===== config.mk =====
export PLATFORM = asap7
export DESIGN_NAME = fust_g_sched
export DESIGN_NICKNAME = d
export VERILOG_FILES = /design/src/rtl/datapath_pkg.sv /design/src/rtl/fust_g_sched_wakeup.sv /design/src/rtl/fust_g_sched.sv
export SDC_FILE = /design/constraint.sdc
export NUM_CORES = 1
export LEC_CHECK = 0
export ABC_AREA = 0
export BUFFER_PORTS_ARGS = -buffer_cell BUFx3_ASAP7_75t_R
export CORE_MARGIN = 1.5
export CORE_UTILIZATION = 62
export CORNER = TC
export CTS_CLUSTER_DIAMETER = 40
export DETAILED_ROUTE_END_ITERATION = 8
export PLACE_DENSITY = 0.87
export SYNTH_ARGS = -nofsm -noshare
export SYNTH_HDL_FRONTEND = slang
export SYNTH_SLANG_ARGS = --single-unit

===== constraint.sdc =====
# times in ps, capacitances in fF
create_clock -name CLK -period 660 [get_ports CLK]
set_input_delay 132 -clock CLK [delete_from_list [all_inputs] [get_ports CLK]]
set_output_delay 132 -clock CLK [all_outputs]
set_load 1 [all_outputs]

===== src/rtl/datapath_pkg.sv =====
// Shared types for the G-unit issue scheduler: queue entry layout and tag constants.
package datapath_pkg;

  localparam int G_DEPTH = 4;
  localparam int G_TAG_W = 5;
  localparam int G_OP_W  = 32;

  localparam logic [G_TAG_W-1:0] TAG_READY = '0;

  // Field widths are fixed here, so the scheduler's TAG_W/OP_W must match G_TAG_W/G_OP_W.
  typedef struct packed {
    logic              valid;
    logic              spec;
    logic [G_OP_W-1:0] op;
    logic [G_TAG_W-1:0] t1;
    logic [G_TAG_W-1:0] t2;
    logic [G_TAG_W-1:0] t3;
  } fust_g_sched_entry_t;

endpackage


===== src/rtl/fust_g_sched_wakeup.sv =====
// Clears any of one op's three producer tags that match the current writeback broadcast.
module fust_g_sched_wakeup
  import datapath_pkg::*;
#(
  parameter int TAG_W = G_TAG_W
) (
  input  logic             wb_valid_i,
  input  logic [TAG_W-1:0] wb_tag_i,
  input  logic [TAG_W-1:0] t1_i,
  input  logic [TAG_W-1:0] t2_i,
  input  logic [TAG_W-1:0] t3_i,
  output logic [TAG_W-1:0] t1_o,
  output logic [TAG_W-1:0] t2_o,
  output logic [TAG_W-1:0] t3_o
);

  // Tag 0 already means "ready", so a zero broadcast must never match anything.
  logic hitEn;
  assign hitEn = wb_valid_i && (wb_tag_i != '0);

  assign t1_o = (hitEn && (t1_i == wb_tag_i)) ? '0 : t1_i;
  assign t2_o = (hitEn && (t2_i == wb_tag_i)) ? '0 : t2_i;
  assign t3_o = (hitEn && (t3_i == wb_tag_i)) ? '0 : t3_i;

endmodule


===== src/rtl/fust_g_sched.sv =====
// Issue scheduler for the G unit: collapsing age-ordered queue, tag wakeup,
// oldest-ready select with a sticky offer lock, and speculative flush/resolve.
module fust_g_sched
  import datapath_pkg::*;
#(
  parameter int DEPTH = G_DEPTH,
  parameter int TAG_W = G_TAG_W,
  parameter int OP_W  = G_OP_W,
  parameter int CNT_W = $clog2(DEPTH + 1)
) (
  input  logic             CLK,
  input  logic             nRST,
  input  logic             en,
  input  logic [OP_W-1:0]  op_in,
  input  logic             spec_in,
  input  logic [TAG_W-1:0] t1_in,
  input  logic [TAG_W-1:0] t2_in,
  input  logic [TAG_W-1:0] t3_in,
  output logic             full,
  output logic [CNT_W-1:0] count,
  input  logic             wb_valid,
  input  logic [TAG_W-1:0] wb_tag,
  input  logic             flush,
  input  logic             resolve,
  output logic             disp_valid,
  input  logic             disp_ready,
  output logic [OP_W-1:0]  disp_op,
  output logic             disp_spec
);

  localparam int IDX_W = (DEPTH > 1) ? $clog2(DEPTH) : 1;

  fust_g_sched_entry_t entries_q [DEPTH];
  fust_g_sched_entry_t entries_d [DEPTH];
  fust_g_sched_entry_t incoming;

  logic [CNT_W-1:0] count_q, count_d;
  logic             lock_valid_q, lock_valid_d;
  logic [IDX_W-1:0] lock_idx_q, lock_idx_d;

  logic [TAG_W-1:0] wkT1 [DEPTH+1];
  logic [TAG_W-1:0] wkT2 [DEPTH+1];
  logic [TAG_W-1:0] wkT3 [DEPTH+1];

  logic [DEPTH-1:0] ready;
  logic [IDX_W-1:0] sel;
  logic             offer;
  logic             deq;
  logic             accept;
  logic [CNT_W-1:0] wr;

  for (genvar i = 0; i < DEPTH; i++) begin : g_wake
    fust_g_sched_wakeup #(.TAG_W(TAG_W)) u_wake (
      .wb_valid_i (wb_valid),
      .wb_tag_i   (wb_tag),
      .t1_i       (entries_q[i].t1),
      .t2_i       (entries_q[i].t2),
      .t3_i       (entries_q[i].t3),
      .t1_o       (wkT1[i]),
      .t2_o       (wkT2[i]),
      .t3_o       (wkT3[i])
    );

    assign ready[i] = entries_q[i].valid && (entries_q[i].t1 == TAG_READY) &&
                      (entries_q[i].t2 == TAG_READY) && (entries_q[i].t3 == TAG_READY);
  end

  // Bypass path so an op enqueued during its producer's writeback still wakes up.
  fust_g_sched_wakeup #(.TAG_W(TAG_W)) u_wake_in (
    .wb_valid_i (wb_valid),
    .wb_tag_i   (wb_tag),
    .t1_i       (t1_in),
    .t2_i       (t2_in),
    .t3_i       (t3_in),
    .t1_o       (wkT1[DEPTH]),
    .t2_o       (wkT2[DEPTH]),
    .t3_o       (wkT3[DEPTH])
  );

  always_comb begin
    sel   = '0;
    offer = 1'b0;
    if (lock_valid_q) begin
      sel   = lock_idx_q;
      offer = 1'b1;
    end else begin
      for (int i = DEPTH - 1; i >= 0; i--) begin
        if (ready[i]) begin
          sel   = IDX_W'(i);
          offer = 1'b1;
        end
      end
    end
  end

  assign disp_valid = offer && !(flush && entries_q[sel].spec);
  assign disp_op    = offer ? entries_q[sel].op : '0;
  assign disp_spec  = offer ? entries_q[sel].spec : 1'b0;
  assign deq        = disp_valid && disp_ready;
  assign full       = (count_q == CNT_W'(DEPTH));
  assign count      = count_q;
  assign accept     = en && !full && !(flush && spec_in);

  always_comb begin
    incoming       = '0;
    incoming.valid = 1'b1;
    incoming.spec  = spec_in && !resolve;
    incoming.op    = op_in;
    incoming.t1    = wkT1[DEPTH];
    incoming.t2    = wkT2[DEPTH];
    incoming.t3    = wkT3[DEPTH];
  end

  // Survivors are packed down in age order; the offered entry's new slot is
  // recorded so a held offer follows it through the collapse.
  always_comb begin
    for (int i = 0; i < DEPTH; i++) begin
      entries_d[i] = '0;
    end
    wr           = '0;
    lock_valid_d = disp_valid && !disp_ready;
    lock_idx_d   = '0;
    for (int i = 0; i < DEPTH; i++) begin
      if (entries_q[i].valid && !(flush && entries_q[i].spec) &&
          !(deq && (IDX_W'(i) == sel))) begin
        entries_d[wr[IDX_W-1:0]].valid = 1'b1;
        entries_d[wr[IDX_W-1:0]].spec  = entries_q[i].spec && !resolve;
        entries_d[wr[IDX_W-1:0]].op    = entries_q[i].op;
        entries_d[wr[IDX_W-1:0]].t1    = wkT1[i];
        entries_d[wr[IDX_W-1:0]].t2    = wkT2[i];
        entries_d[wr[IDX_W-1:0]].t3    = wkT3[i];
        if (IDX_W'(i) == sel) begin
          lock_idx_d = wr[IDX_W-1:0];
        end
        wr = wr + CNT_W'(1);
      end
    end
    if (accept) begin
      entries_d[wr[IDX_W-1:0]] = incoming;
      wr = wr + CNT_W'(1);
    end
    count_d = wr;
  end

  always_ff @(posedge CLK or negedge nRST) begin
    if (!nRST) begin
      for (int i = 0; i < DEPTH; i++) begin
        entries_q[i] <= '0;
      end
      count_q      <= '0;
      lock_valid_q <= 1'b0;
      lock_idx_q   <= '0;
    end else begin
      for (int i = 0; i < DEPTH; i++) begin
        entries_q[i] <= entries_d[i];
      end
      count_q      <= count_d;
      lock_valid_q <= lock_valid_d;
      lock_idx_q   <= lock_idx_d;
    end
  end

endmodule

===== asap7_excerpts/config.mk =====
# Some lines of asap7/config.mk
# A value set with ?= is a default, which the design's own settings replace.
export DONT_USE_CELLS          = *x1p*_ASAP7* *xp*_ASAP7*
export DONT_USE_CELLS          += SDF* ICG*
export IO_PLACER_H             ?= M4
export IO_PLACER_V             ?= M5
export PLACE_DENSITY ?= 0.60
export MIN_ROUTING_LAYER       ?= M2
export MIN_CLK_ROUTING_LAYER   ?= M4
export MAX_ROUTING_LAYER       ?= M7

===== asap7_excerpts/tech.lef =====
# Some lines of asap7/lef/asap7_tech_1x_201209.lef
LAYER M1
  TYPE ROUTING ;
  DIRECTION VERTICAL ;
  PITCH 0.036 ;
  WIDTH 0.018 ;
END M1
LAYER M2
  TYPE ROUTING ;
  DIRECTION HORIZONTAL ;
  WIDTH 0.018 ;
  PITCH 0.045 0.036 ;
END M2
LAYER M3
  TYPE ROUTING ;
  DIRECTION VERTICAL ;
  PITCH 0.036 ;
  WIDTH 0.018 ;
END M3
LAYER M4
  TYPE ROUTING ;
  DIRECTION HORIZONTAL ;
  PITCH 0.048 ;
  WIDTH 0.024 ;
END M4
LAYER M5
  TYPE ROUTING ;
  DIRECTION VERTICAL ;
  PITCH 0.048 ;
  WIDTH 0.024 ;
END M5
LAYER M6
  TYPE ROUTING ;
  DIRECTION HORIZONTAL ;
  PITCH 0.064 ;
  WIDTH 0.032 ;
END M6
LAYER M7
  TYPE ROUTING ;
  DIRECTION VERTICAL ;
  PITCH 0.064 ;
  WIDTH 0.032 ;
  TYPE ROUTING ;
  DIRECTION VERTICAL ;
END M7
# Some lines of asap7/lef/asap7sc7p5t_28_R_1x_220121a.lef
SITE asap7sc7p5t
  CLASS CORE ;
  SIZE 0.054 BY 0.270 ;
END asap7sc7p5t

===== asap7_excerpts/setRC.tcl =====
# Some lines of asap7/setRC.tcl
# Resistance in kohm and capacitance in fF, per um of wire. Final timing uses extracted values instead.
set_layer_rc -layer M2 -resistance 4.62311E-02 -capacitance 1.84542E-01
set_layer_rc -layer M3 -resistance 3.63251E-02 -capacitance 1.53955E-01
set_layer_rc -layer M4 -resistance 2.03083E-02 -capacitance 1.89434E-01
set_layer_rc -layer M5 -resistance 1.93005E-02 -capacitance 1.71593E-01
set_layer_rc -layer M6 -resistance 1.18619E-02 -capacitance 1.76146E-01
set_layer_rc -layer M7 -resistance 1.25311E-02 -capacitance 1.47030E-01
set_wire_rc -signal -resistance 3.23151E-02 -capacitance 1.73323E-01
set_wire_rc -clock -resistance 5.13971E-02 -capacitance 1.44549E-01

===== asap7_excerpts/cells.lib =====
/* Parts of the Liberty data used for synthesis and timing (excerpt, values as in the source). It
   holds, for a selection of cell families, the type with the most instances after synthesis. It
   also covers part of the worst setup path after layout. Some of that path's arcs have their delay
   table, with only the index points near the path's slews and loads. Of an arc's conditions, only
   those that set its delay on the path are kept. Units and nominal conditions, the same in each
   file, are given once. Other cells, attributes and tables are omitted. */
/* asap7/lib/NLDM/asap7sc7p5t_AO_RVT_TT_nldm_211120.lib.gz */
library (asap7sc7p5t_AO_RVT_TT_nldm_211120) {
  delay_model : table_lookup;
  capacitive_load_unit (1,ff);
  leakage_power_unit : "1pW";
  time_unit : "1ps";
  voltage_unit : "1V";
  nom_temperature : 25;
  nom_voltage : 0.7;
  operating_conditions (PVT_0P7V_25C) {
    process : 1;
    temperature : 25;
    voltage : 0.7;
  }
  lu_table_template (delay_template_7x7_x1) {
    variable_1 : input_net_transition;
    variable_2 : total_output_net_capacitance;
  }
  cell (AO221x1_ASAP7_75t_R) {
    area : 0.1458;
    leakage_power () {
      value : 116.07;
    }
    pin (Y) {
      direction : output;
      function : "(A1 * A2) + (B1 * B2) + (C)";
    }
    pin (A1) {
      direction : input;
      capacitance : 0.47191;
    }
    pin (A2) {
      direction : input;
      capacitance : 0.437606;
    }
    pin (B1) {
      direction : input;
      capacitance : 0.517836;
    }
    pin (B2) {
      direction : input;
      capacitance : 0.484954;
    }
    pin (C) {
      direction : input;
      capacitance : 0.481658;
    }
  }
  cell (AOI22x1_ASAP7_75t_R) {
    area : 0.1458;
    pin (Y) {
      direction : output;
      function : "(!A1 * !B1) + (!A1 * !B2) + (!A2 * !B1) + (!A2 * !B2)";
      timing () {
        related_pin : "B2";
        timing_sense : negative_unate;
        timing_type : combinational;
        when : "(!A1 * !A2 * B1)";
        cell_fall (delay_template_7x7_x1) {
          index_1 ("20, 40");
          index_2 ("2.88, 5.76, 11.52");
          values ( \
            "20.5912, 28.6261, 45.1604", \
            "26.6011, 35.5801, 51.9662" \
          );
        }
      }
    }
    pin (A1) {
      direction : input;
      capacitance : 1.07125;
    }
    pin (A2) {
      direction : input;
      capacitance : 1.20547;
    }
    pin (B1) {
      direction : input;
      capacitance : 0.977455;
    }
    pin (B2) {
      direction : input;
      capacitance : 1.12135;
    }
  }
}
/* asap7/lib/NLDM/asap7sc7p5t_INVBUF_RVT_TT_nldm_220122.lib.gz */
library (asap7sc7p5t_INVBUF_RVT_TT_nldm_211120) {
  lu_table_template (delay_template_7x7_x1) {
    variable_1 : input_net_transition;
    variable_2 : total_output_net_capacitance;
  }
  cell (BUFx2_ASAP7_75t_R) {
    area : 0.0729;
    leakage_power () {
      value : 136.426;
    }
    pin (Y) {
      direction : output;
      function : "A";
    }
    pin (A) {
      direction : input;
      capacitance : 0.534279;
    }
  }
  cell (BUFx3_ASAP7_75t_R) {
    area : 0.08748;
    pin (Y) {
      direction : output;
      function : "A";
      timing () {
        related_pin : "A";
        timing_sense : positive_unate;
        timing_type : combinational;
        cell_rise (delay_template_7x7_x1) {
          index_1 ("20, 40");
          index_2 ("11.52, 23.04, 46.08");
          values ( \
            "34.7612, 50.1283, 80.6707", \
            "40.228, 55.5787, 85.9752" \
          );
        }
      }
    }
    pin (A) {
      direction : input;
      capacitance : 0.62959;
    }
  }
  cell (INVx1_ASAP7_75t_R) {
    area : 0.04374;
    leakage_power () {
      value : 51.1588;
    }
    pin (Y) {
      direction : output;
      function : "!A";
    }
    pin (A) {
      direction : input;
      capacitance : 0.619928;
    }
  }
}
/* asap7/lib/NLDM/asap7sc7p5t_OA_RVT_TT_nldm_211120.lib.gz */
library (asap7sc7p5t_OA_RVT_TT_nldm_211120) {
  lu_table_template (delay_template_7x7_x1) {
    variable_1 : input_net_transition;
    variable_2 : total_output_net_capacitance;
  }
  cell (OA222x2_ASAP7_75t_R) {
    area : 0.17496;
    pin (Y) {
      direction : output;
      function : "(A1 * B1 * C1) + (A1 * B1 * C2) + (A1 * B2 * C1) + (A1 * B2 * C2) + (A2 * B1 * C1) + (A2 * B1 * C2) + (A2 * B2 * C1) + (A2 * B2 * C2)";
      timing () {
        related_pin : "B1";
        timing_sense : positive_unate;
        timing_type : combinational;
        when : "(!A1 * A2 * !B2 * !C1 * C2)";
        cell_rise (delay_template_7x7_x1) {
          index_1 ("40, 80, 160, 320");
          index_2 ("1.44, 2.88, 5.76");
          values ( \
            "41.4869, 45.8926, 53.114", \
            "49.3456, 53.8753, 61.2552", \
            "60.6024, 65.2921, 72.9713", \
            "76.074, 81.3061, 89.2687" \
          );
        }
      }
    }
    pin (A1) {
      direction : input;
      capacitance : 0.589071;
    }
    pin (A2) {
      direction : input;
      capacitance : 0.54543;
    }
    pin (B1) {
      direction : input;
      capacitance : 0.544597;
    }
    pin (B2) {
      direction : input;
      capacitance : 0.498912;
    }
    pin (C1) {
      direction : input;
      capacitance : 0.548482;
    }
    pin (C2) {
      direction : input;
      capacitance : 0.515187;
    }
  }
}
/* asap7/lib/NLDM/asap7sc7p5t_SEQ_RVT_TT_nldm_220123.lib */
library (asap7sc7p5t_SEQ_RVT_TT_nldm_220123) {
  cell (DFFASRHQNx1_ASAP7_75t_R) {
    area : 0.37908;
    leakage_power () {
      value : 288.555;
    }
    pin (QN) {
      direction : output;
      function : "IQN";
    }
    pin (CLK) {
      direction : input;
      capacitance : 0.462899;
    }
    pin (D) {
      direction : input;
      capacitance : 0.561679;
    }
    pin (RESETN) {
      direction : input;
      capacitance : 0.73979;
    }
    pin (SETN) {
      direction : input;
      capacitance : 1.07945;
    }
    ff (IQN,IQNN) {
      clear : "!SETN";
      clocked_on : "CLK";
      next_state : "!D";
      preset : "!RESETN";
    }
  }
}
/* asap7/lib/NLDM/asap7sc7p5t_SIMPLE_RVT_TT_nldm_211120.lib.gz */
library (asap7sc7p5t_SIMPLE_RVT_TT_nldm_211120) {
  lu_table_template (delay_template_7x7_x1) {
    variable_1 : input_net_transition;
    variable_2 : total_output_net_capacitance;
  }
  cell (AND3x1_ASAP7_75t_R) {
    area : 0.08748;
    pin (Y) {
      direction : output;
      function : "(A * B * C)";
      timing () {
        related_pin : "B";
        timing_sense : positive_unate;
        timing_type : combinational;
        cell_fall (delay_template_7x7_x1) {
          index_1 ("10, 20, 40");
          index_2 ("0.72, 1.44, 2.88");
          values ( \
            "16.3601, 19.0343, 23.9222", \
            "19.7583, 22.4385, 27.3335", \
            "24.8667, 27.6454, 32.6509" \
          );
        }
      }
    }
    pin (A) {
      direction : input;
      capacitance : 0.589755;
    }
    pin (B) {
      direction : input;
      capacitance : 0.553015;
    }
    pin (C) {
      direction : input;
      capacitance : 0.55229;
    }
  }
  cell (NOR2x1_ASAP7_75t_R) {
    area : 0.08748;
    leakage_power () {
      value : 82.0628;
    }
    pin (Y) {
      direction : output;
      function : "(!A * !B)";
    }
    pin (A) {
      direction : input;
      capacitance : 1.00136;
    }
    pin (B) {
      direction : input;
      capacitance : 1.01718;
    }
  }
}

* Use of the excerpt's cells after synthesis *
instances and area
  library cell      number  area (um^2)
  DFFASRHQNx1       201     76.195
  BUFx2             113     8.238
  INVx1             99      4.330
  NOR2x1            84      7.348
  AO221x1           80      11.664
  OA222x2           33      5.774
  AND3x1            22      1.925
  BUFx3             2       0.175
  AOI22x1           1       0.146
  other types (36)  597     76.720
  total             1232    192.514

* Slew, load and delay along the final worst setup path *
With extracted wires. A load is pins plus wire; the timer also models wire resistance, so a delay can differ from the table's value at that load.

launch
  path type = reg-to-output
  launch clock arrival = 101.0 ps

arcs
  library cell  pins       transitions   wire delay to the input (ps)  input transition (ps)  fanout  load capacitance (fF)  arc delay (ps)  output arrival (ps)
  DFFASRHQNx1   CLK to QN  rise to rise  0.0                           16.8                   4       3.72                   72.9            173.8
  AND4x1        C to Y     rise to rise  0.6                           47.9                   1       1.75                   41.9            216.4
  AND5x2        E to Y     rise to rise  0.3                           24.4                   4       3.50                   48.1            264.8
  AOI22x1       B2 to Y    rise to fall  0.2                           25.9                   4       3.22                   23.3            288.3
  AND3x1        B to Y     fall to fall  0.3                           31.0                   1       1.27                   24.6            313.2
  AOI21x1       B to Y     fall to rise  0.1                           13.9                   1       0.86                   13.5            326.8
  BUFx3         A to Y     rise to rise  0.1                           21.7                   33      31.54                  50.8            377.7
  OA222x2       B1 to Y    rise to rise  17.9                          120.2                  1       0.62                   52.4            448.0
  OA21x2        B to Y     rise to rise  0.0                           14.0                   1       1.05                   22.8            470.9
  NOR2x1        B to Y     rise to fall  0.1                           13.4                   1       1.13                   11.4            482.4
  BUFx3         A to Y     fall to fall  0.1                           36.4                   1       1.39                   27.0            509.5

end of the path
  arrival = 509.7 ps
  required time = 528.0 ps
  slack = 18.3 ps

==> impl_metrics.csv <==
group,metric,value,unit
grt,track_usage,13.6,%
cts,clkSlewWorstSetupHoldPaths,17,ps
sta,slew_violations,0,
grt,grt.m3_usage,27.3,%
job,maxCapViolations,0,
floorplanning,dieArea,425,um^2
layout,antenna_cells,0,
logic_synthesis,yosys-top-cells-area,"DFFASRHQNx1 (40%), AO221x1 (6.1%), OAI22x1 (5.4%), XOR2x2 (5.0%), AO222x2 (4.5%)",
grt,use_m4,3.71,%
worst_setup_path,cpPeakStageDelay,73,ps
power,peakVddDrop,5.11,mV
sta,timing.fmax,1560,MHz
logic_synthesis,synth_top_area_share,39.6,%
worst_setup_path,endpoint_kind,"output port",
layout,nets,1525,
placement,place_area,207,um^2
placement,port_buffers,97,
cts,root_buffer,"BUFx4",
sta,maxSlewHeadroom,10.5,%
route,routed_wl,5.06,mm
worst_hold_path,min-delay-path-class,"input port to flop",
route,drc,0,
sta,fin_tns_setup,0,ps
layout,finalInstanceArea,214,um^2
worst_setup_path,crit_path_start_kind,"flop",
power,sw_frac_of_total,40.9,%
layout,syn_to_final_growth,11.2,%
sta,clock_skew,7.76,ps
power,power.clock.fraction,14.0,%
grt,busiest_layer,"M2",
logic_synthesis,syn_area,193,um^2
route,vias,15570,
floorplanning,initial_utilization,63.3,%
logic_synthesis,ys.warnings.count,1,
grt,grt_pass1_wl,7.57,mm
floorplanning,core_region_area,304,um^2
logic_synthesis,synth.top_cells.by_count,"DFFASRHQNx1 (201), BUFx2 (113), INVx1 (99), NOR2x1 (84), AO221x1 (80)",
grt,grt_max_degree,103,
cts,cts_buffer_depth,3,
floorplanning,ioPinCount,98,
sta,worst_pin_slew,286,ps
placement,dp.cells,1566,
cts,cts_hold_buf,0,
worst_setup_path,cp.required,528,ps
route,initialDrtViolationCount,746,
logic_synthesis,synth_top_area_cell,"DFFASRHQNx1",
cts,cts_buffers,25,
layout,fin_cells,1612,
logic_synthesis,synthArstFlopShare,100,%
sta,hold_viol_final,0,
worst_setup_path,slowest_stage,"DFFASRHQNx1",
floorplanning,die_x,20.6,um
logic_synthesis,yosysSeqAreaShare,39.6,%
status,outcome,"complete, no violations",
worst_setup_path,r2r_cells,11,
route,via_per_inst,9.66,
logic_synthesis,avgSynthCellArea,0.156,um^2
worst_setup_path,critPathArrivalTime,510,ps
sta,fin_crit,642,ps
worst_setup_path,path_max_fanout,33,
cts,postCtsResizedCells,0,
sta,post-route-period-util,97.2,%
power,p_per_area,11100,nW/um^2
cts,cts_tree,"built",
worst_hold_path,min_delay_path_depth,2,
route,firstDrtPassIters,5,
grt,grt_pass1_vias,13377,
placement,gp_congestion,0.574,
power,switching_power,0.000970,W
worst_setup_path,critical_path.most_common_cell,"BUFx3",
power,seq_power_share,29.0,%
power,power.internal,0.00140,W
power,total_leakage_power,140,nW
cts,cts_sinks,201,
logic_synthesis,synth_most_common_cell,"DFFASRHQNx1",
logic_synthesis,synth-seq-cells,201,
route,ant_nets,0,
worst_setup_path,cp_cell_sequence,"AND4x1 -> AND5x2 -> AOI22x1 -> AND3x1 -> AOI21x1 -> BUFx3 -> OA222x2 -> OA21x2 -> NOR2x1 -> BUFx3",
sta,hold_ws,43.8,ps
floorplanning,fp-row-count,64,
grt,overflow,0,
cts,htreeDepth,1,
layout,drive_above_1_share,33.7,%
placement,pre_cts_ws,70.7,ps
logic_synthesis,synth.distinct_cells,45,
route,wl_per_cell,3.14,um
worst_setup_path,worstSetupPathType,"flop to output port",
placement,dp_hpwl,3.14,mm
sta,setup_ws,18.3,ps
grt,grt_use_m2,33.3,%
logic_synthesis,synth-main-ff-cell,"DFFASRHQNx1",
power,pwr-share-comb,57.0,%
cts,cts_setup_buffers,0,
sta,setup_viol,0,
worst_setup_path,r2r_slack,54,ps
floorplanning,dieHeight,20.6,um
sta,rsz0062_at_grt,"no",
cts,clk_latency,101,ps
logic_synthesis,syn_inst,1232,
layout make-up:
| cell class | count | area [um^2] |
|---|---|---|
| Multi-Input combinational cell | 807 | 102 |
| Fill cell | 1428 | 90.1 |
| Sequential cell | 201 | 76.2 |
| Timing Repair Buffer | 130 | 11.6 |
| Tie cell | 201 | 8.79 |
| Clock buffer | 43 | 6.78 |
| Inverter | 99 | 4.33 |
| Tap cell | 128 | 3.73 |
| Clock inverter | 3 | 0.262 |
flip-flops by register name, summed over array words and instances, names as in the netlist:
| register | count |
|---|---|
| count | 3 |
| entries_q | 195 |
| lock_idx_q | 2 |
| lock_valid_q | 1 |
placed cells by master, fill, tap and decap left out, types with 18 or more instances in the layout:
cell type | netlist | final
NAND2x1 | 18 | 18
OR3x1 | 56 | 56
BUFx3 | 2 | 125
AO222x2 | 50 | 50
XOR2x2 | 60 | 60
INVx1 | 99 | 99
AO221x1 | 80 | 79
AND3x1 | 22 | 22
OA222x2 | 33 | 33
OA21x2 | 77 | 77
AND2x2 | 25 | 25
AO21x1 | 25 | 25
BUFx8 | 0 | 31
AO32x1 | 55 | 55
DFFASRHQNx1 | 201 | 201
AND4x1 | 24 | 24
TIEHIx1 | 1 | 201
OAI22x1 | 71 | 71
NOR2x1 | 84 | 84
cell families after synthesis:
group           share of synthesized area (%)
fa+ha+maj                              0.0682
flops                                    39.6
simple gates                             12.6
buf+inv                                  7.26
compound gates                           34.1
xor+xnor                                 6.42
other cells                            0.0227
per-layer routing:
| metal | vias up | routed length (um) | share of wire [%] |
|---|---|---|---|
| M6 | 4 | 7 | 0.14 |
| M3 | 2094 | 2440 | 48 |
| M5 | 9 | 131 | 2.6 |
| M1 | 5087 | - | - |
| M7 | - | 5 | 0.099 |
| M4 | 208 | 1140 | 22 |
| M2 | 8168 | 1340 | 27 |
power by group through the flow:
stage	logic, W	registers, W	clock network, W
2_1_floorplan	0.00116	0.000668	0
5_1_grt	0.00139	0.000694	0.000342
3_3_place_gp	0.00131	0.000688	0
4_1_cts	0.00133	0.000684	0.000329
3_5_place_dp	0.00132	0.000692	0
6_report	0.00135	0.000687	0.000332
stage by stage:
step | util (%) | total power [W]
after detailed placement | 68.1 | 0.00202
after floorplan | - | 0.00183
final | 70.4 | 0.00237
after global routing | 70.4 | 0.00242
after global placement | 68.1 | 0.00200
after CTS | 70.4 | 0.00234
worst max-delay path: cells and delay by family, from the launching register on:
| kind | cells | cell delay (ps) |
|---|---|---|
| compound gates | 4 | 112 |
| buf+inv | 2 | 78 |
| simple gates | 4 | 126 |
| flops | 1 | 73 |
final timing paths:
path,start,endpoint
setup / recovery,entries_q[106]$_DFF_PN0_,disp_op[8]
hold / removal,resolve,entries_q[96]$_DFF_PN0_
setup reg to reg,entries_q[106]$_DFF_PN0_,entries_q[93]$_DFF_PN0_
hold reg to reg,entries_q[37]$_DFF_PN0_,entries_q[135]$_DFF_PN0_
max in group asynchronous,nRST,entries_q[8]$_DFF_PN0_
min in group asynchronous,nRST,entries_q[21]$_DFF_PN0_
Note: power is estimated with default switching activity, not from simulation.
